<file path="config.mk">
export PLATFORM = ihp-sg13g2
export DESIGN_NAME = elastic_pipe_chain
export DESIGN_NICKNAME = d
export VERILOG_FILES = /design/src/rtl/elastic_pipe_chain.sv
export SDC_FILE = /design/constraint.sdc
export NUM_CORES = 1
export LEC_CHECK = 0
export ABC_AREA = 1
export BUFFER_PORTS_ARGS = -buffer_cell sg13g2_buf_2
export CORE_MARGIN = 20
export CORE_UTILIZATION = 51
export CTS_BUF_LIST = sg13g2_buf_16
export DETAILED_ROUTE_END_ITERATION = 8
export MAX_ROUTING_LAYER = Metal4
export PLACE_DENSITY = 0.77
export SETUP_SLACK_MARGIN = 0.1
export SLEW_MARGIN = 20
export SYNTH_ARGS = -nofsm -noshare
export SYNTH_HDL_FRONTEND = slang
export SYNTH_SLANG_ARGS = --single-unit
export TNS_END_PERCENT = 50
</file>
<file path="constraint.sdc">
create_clock -name clk -period 1 [get_ports clk]
set_input_delay 0.2 -clock clk [delete_from_list [all_inputs] [get_ports clk]]
set_output_delay 0.2 -clock clk [all_outputs]
set_load 0.02 [all_outputs]
</file>
<file path="src/rtl/elastic_pipe_chain.sv">
// elastic_pipe_chain: DEPTH-stage valid/ready register chain carrying a
// WIDTH-bit payload, with bubble collapsing and per-stage flush.
//
// Ports:
//   clk, rst_n            clock, synchronous active-low reset
//   in_valid/in_ready     producer handshake, in_data payload in
//   out_valid/out_ready   consumer handshake, out_data from last stage
//   flush, flush_mask     kill entries landing in masked stages
//   stage_valid           registered per-stage valid bits
//   occupancy             registered count of valid stages
module elastic_pipe_chain #(
    parameter int WIDTH = 64,
    parameter int DEPTH = 4
) (
    input  logic                       clk,
    input  logic                       rst_n,
    input  logic                       in_valid,
    output logic                       in_ready,
    input  logic [WIDTH-1:0]           in_data,
    output logic                       out_valid,
    input  logic                       out_ready,
    output logic [WIDTH-1:0]           out_data,
    input  logic                       flush,
    input  logic [DEPTH-1:0]           flush_mask,
    output logic [DEPTH-1:0]           stage_valid,
    output logic [$clog2(DEPTH+1)-1:0] occupancy
);

    localparam int OW = $clog2(DEPTH + 1);

    logic [DEPTH-1:0] r_v;
    logic [WIDTH-1:0] r_d [DEPTH];
    logic [OW-1:0]    r_occ;

    logic [DEPTH:0]   w_acc;
    logic [DEPTH-1:0] w_src_v;
    logic [WIDTH-1:0] w_src_d [DEPTH];
    logic [DEPTH-1:0] w_nv;
    logic [OW-1:0]    w_cnt;

    // A stage can take new data if it is empty or everything
    // downstream of it moves; a running variable keeps the
    // ripple out of a self-referencing vector.
    always_comb begin
        logic a;
        a = out_ready;
        w_acc = '0;
        w_acc[DEPTH] = a;
        for (int k = DEPTH - 1; k >= 0; k--) begin
            a = ~r_v[k] | a;
            w_acc[k] = a;
        end
    end

    always_comb begin
        w_src_v = '0;
        w_src_v[0] = in_valid;
        w_src_d[0] = in_data;
        for (int k = 1; k < DEPTH; k++) begin
            w_src_v[k] = r_v[k-1];
            w_src_d[k] = r_d[k-1];
        end
    end

    // Flush masks the next valid state only; the entry leaving
    // the last stage this cycle has already been handed off.
    always_comb begin
        w_nv  = '0;
        w_cnt = '0;
        for (int k = 0; k < DEPTH; k++) begin
            w_nv[k] = (w_acc[k] ? w_src_v[k] : r_v[k])
                    & ~(flush & flush_mask[k]);
            w_cnt = w_cnt + OW'(w_nv[k]);
        end
    end

    always_ff @(posedge clk) begin
        if (!rst_n) begin
            r_v   <= '0;
            r_occ <= '0;
            for (int k = 0; k < DEPTH; k++) begin
                r_d[k] <= '0;
            end
        end else begin
            r_v   <= w_nv;
            r_occ <= w_cnt;
            for (int k = 0; k < DEPTH; k++) begin
                if (w_acc[k] && w_src_v[k]) begin
                    r_d[k] <= w_src_d[k];
                end
            end
        end
    end

    assign in_ready    = rst_n & w_acc[0];
    assign out_valid   = r_v[DEPTH-1];
    assign out_data    = r_d[DEPTH-1];
    assign stage_valid = r_v;
    assign occupancy   = r_occ;

endmodule

</file>
# == Yosys cells after proc, flatten, opt, wreduce, memory -nomap -nowiden ==
# Memory sizes are Yosys's and may differ from the RTL's.
# Cells that the tools add are included.
# totals
out_inout_bits,73
n_memories,1
input_bits,73
ff_bits,7
mem_bits_rw,256
wordCells,56
# op_classes
n_addsub,3
n_mux,21
bitwise,25
n_reduce_logical,4
# mem_list
name,words,word_bits,read_ports,rd_ports_with_merged_regs,wr,line,rtl
r_d,4,64,4,0,4,32,logic [WIDTH-1:0] r_d [DEPTH];
# ops
operator,count
64-bit two-way mux,4
1-bit two-way mux,17
1-bit bitwise AND,9
1-bit inverter,8
1-bit bitwise OR,8
1-bit logical AND,4
2-bit by 1-bit adder with 3-bit output,1
3-bit by 1-bit adder with 3-bit output,1
1-bit by 1-bit adder with 2-bit output,1

# == Longest topological paths before layout ==
# logic_depth
word_depth,10
mapped_depth,12

# == Worst setup path after synthesis ==
# Ideal clock, no wire load.
# synth_path
kind,reg2reg
startpoint,reg r_v[3] (netlist: stage_valid[3])
endpoint,mem r_d[0][10]
setup_ns,0.121
synth_period_minus_slack_ns,1.124
arrival_ns,1.003
setup_slack_ns,-0.124
stages_incl_launch_ff,9
t_required_ns,0.879
path_cell_list,dfrbpq_1 -> inv_4 -> nor2_2 -> nand4_1 -> and2_1 -> nand2_1 -> buf_4 -> buf_4 -> o21ai_1
# synth_rtl
element,line,rtl
from (decl),31,logic [DEPTH-1:0] r_v;
from (signal assigned),85,r_v <= w_nv;
to (decl),32,

# == Final worst setup path ==
# layout_path
startpoint,reg r_v[3] (netlist: stage_valid[3])
endpoint,out in_ready
# layout_via
elab_chain_len,6
# layout_lines
element,line,rtl
1-bit inverter,50,a = ~r_v[k] | a;
1-bit bitwise OR (4 in series),50,
1-bit bitwise AND,95,assign in_ready = rst_n & w_acc[0];
to (decl),18,"output logic in_ready,"
# No other way between the ends.

==> results.toml <==
[run_status]
status = "complete, but fails checks"
violations = "setup timing"

[synth]
ys_top_cells_by_area = "dfrbpq_1, o21ai_1, nand2_1"
synth_top_area_cell = "dfrbpq_1"
synth-main-ff-cell = "dfrbpq_1"
synth_seq_cells = 263
syn_area_sq_mm = 0.01949
synth.most_common_cell = "nand2_1"
synth.top_cell.area_share_pct = 66.09
syn_area_per_cell_sq_um = 17.06
ys_seq_area_share_pct = 66.09
netlist-cell-type-count = 20
yosys_warnings = 1
yosys-top-cells-count = "nand2_1, inv_1, dfrbpq_1"
synthCells = 1143

[detailed_routing]
route.metal4.wl_mm = 1.409
routed-wl-metal3_mm = 12.31
ant_nets = 0
post-route-drc-count = 0
wirelength_mm = 33.65
first_iter_violations = 402
wl_per_cell_microns = 19.93
vias_per_cell = 4.703
vias = 7938
drt-metal2-wl_mm = 19.93
firstDrtPassIters = 4
top_layer_used = "Metal4"

[layout]
layout-drive-gt1-share_pct = 22.81
multiInputGateArea_sq_mm = 0.004857
area_growth_syn_to_layout_pct = 39.55
final_cells = 1688
diodes = 0
nets = 1755
regArea_sq_mm = 0.01289
n_fill_cell = 1632

[clock_network]
numClockSinks = 263
cts_hold_buf = 0
cts-root-buf = "buf_16"
numCtsBuffers = 42
clk_pin_slew_worst_paths_ns = 0.02
cts_tree = "built"
insertion_delay_ns = 0.26
htreeDepth = 3
cts_max_path_buffers = 3

[timing]
worst_pin_slew_ns = 0.1859
drv_fanout = 0
fin_crit_ns = 1.234
timing.final.crit_share_pct = 123.4
hold_viol = 0
slew_violations = 0
timing.final.ws_setup_ns = -0.2341
rsz0062_at_grt = "true"
setup_violations = 200
timing.hold.ws_ns = 0.1110
relSlewSlack_pct = 92.59
clock.fmax_ghz = 0.8103
finClkSkew_ns = 0.004185

[worst_setup_path]
worstPathArrival_ns = 1.03
ff2ff_path_depth = 12
worstPathRequired_ns = 0.80
worst_setup_path_end_kind = "primary output"
cp-start-kind = "register"
criticalPathCategory = "register to primary output"
cp_max_fo = 2

[die]
dieHeight_microns = 235.5
core-area_sq_mm = 0.03757
dieArea_sq_mm = 0.05546
die_w_microns = 235.5
initial_utilization_pct = 51.89
ios = 146
core.rowCount = 51
taps = 0

[power_and_ir_drop]
p_total_mw = 25.79
leakage_nw = 865.7
cellPowerDensity_mw_per_mm2 = 947.9
peakVddDrop_mv = 22.58

[job]
maxCapViolCount = 0

[global_routing]
antenna_found_initial = 0
grt_pass1_vias = 8435
grt-ovfl-total = 0
grt_pass1_wl_mm = 52.83
grt_max_degree = 9
grt_usage_pct = 11.14

[placement]
io_buffers = 145
place_inst = 1626
dp_hpwl_mm = 25.78
gp_congestion = 0.6210

[hold_path]
hold_path.class = "primary input to register"
hold_path_depth = 3
-- stage by stage --
step / utilization, % / cell area [sq um] / worst slack (ns) / setup TNS [ns]
6_report: 72.41 / 27200 / -0.2341 / -23.88
3_5_place_dp: 63.52 / 23860 / -0.3358 / -42.11
2_1_floorplan: - / 21510 / -0.01587 / -0.8918
4_1_cts: 71.54 / 26880 / -0.2492 / -20.48
3_3_place_gp: 63.50 / 23860 / -0.2181 / -32.07
5_1_grt: 72.41 / 27200 / -0.3042 / -39.05
-- report_power, final --
group / total [mW] / switching (mW) / internal [mW]
combinational: 0.979 / 0.521 / 0.458
sequential: 14.6 / 0.0804 / 14.5
clock: 10.2 / 3.10 / 7.12
-- final timing paths --
kind | start | end | slack [ns]
setup / recovery | stage_valid[3] | in_ready | -0.23
setup reg to reg | stage_valid[3] | occupancy[0] | -0.21
hold / removal | in_data[40] | r_d[0][40] | 0.11
hold reg to reg | r_d[2][34] | r_d[3][34] | 0.28
-- sequential cells by signal (all words and copies together), names as in the netlist --
register	cells
occupancy	3
r_d	256
stage_valid	4
-- repair_timing --
item / 4_1_cts / 5_1_grt
gates resized for setup: 108 / 40
endpoints found under the setup margin: 262 / 266
pin swaps: 5 / 5
setup buffers: 10 / 2
-- worst max-delay path: stages (launching register included) --
cell	delay (ns)
dfrbpq_2	0.20
inv_4	0.03
nor2_2	0.06
nand4_1	0.12
buf_1	0.10
and2_2	0.11
buf_8	0.08
buf_16	0.07
-- cell families after synthesis --
group           synth area share [%]
simple gates                   11.14
other cells                  0.03723
flops                          66.09
buf+inv                        10.41
compound gates                 12.32
-- layout by cell type (no fill, tap or decap) --
cell type  count
a21oi_1        2
nand2_1      197
buf_8         46
nor3_2         1
nand4_1        2
buf_16        64
o21ai_1      257
dfrbpq_2       2
a22oi_1        1
nor2_2         5
inv_4          2
nand3_1        5
buf_2        167
and2_2         1
nand2_2       74
buf_4         18
tiehi        263
inv_1        264
a21oi_2        4
buf_1         44
inv_2          1
nor2_1         5
and2_1         2
dfrbpq_1     261
-- layer usage --
metal | vias to the layer above | global-route usage, %
Metal1 | 4512 | -
Metal3 | 117 | 11.04
Metal2 | 3309 | 21.79
Metal5 | - | -
Metal4 | 0 | 0.6266
-- layout make-up --
type / instances / share of cell area [%]
inverters: 266 / 5.369
clock inverters: 1 / 0.02001
repair buffers: 290 / 14.19
multi-input cells: 556 / 17.86
flip-flops and latches: 263 / 47.38
tie cells: 263 / 7.017
clock buffers: 49 / 8.170
Power figures use the tool's default switching activity.
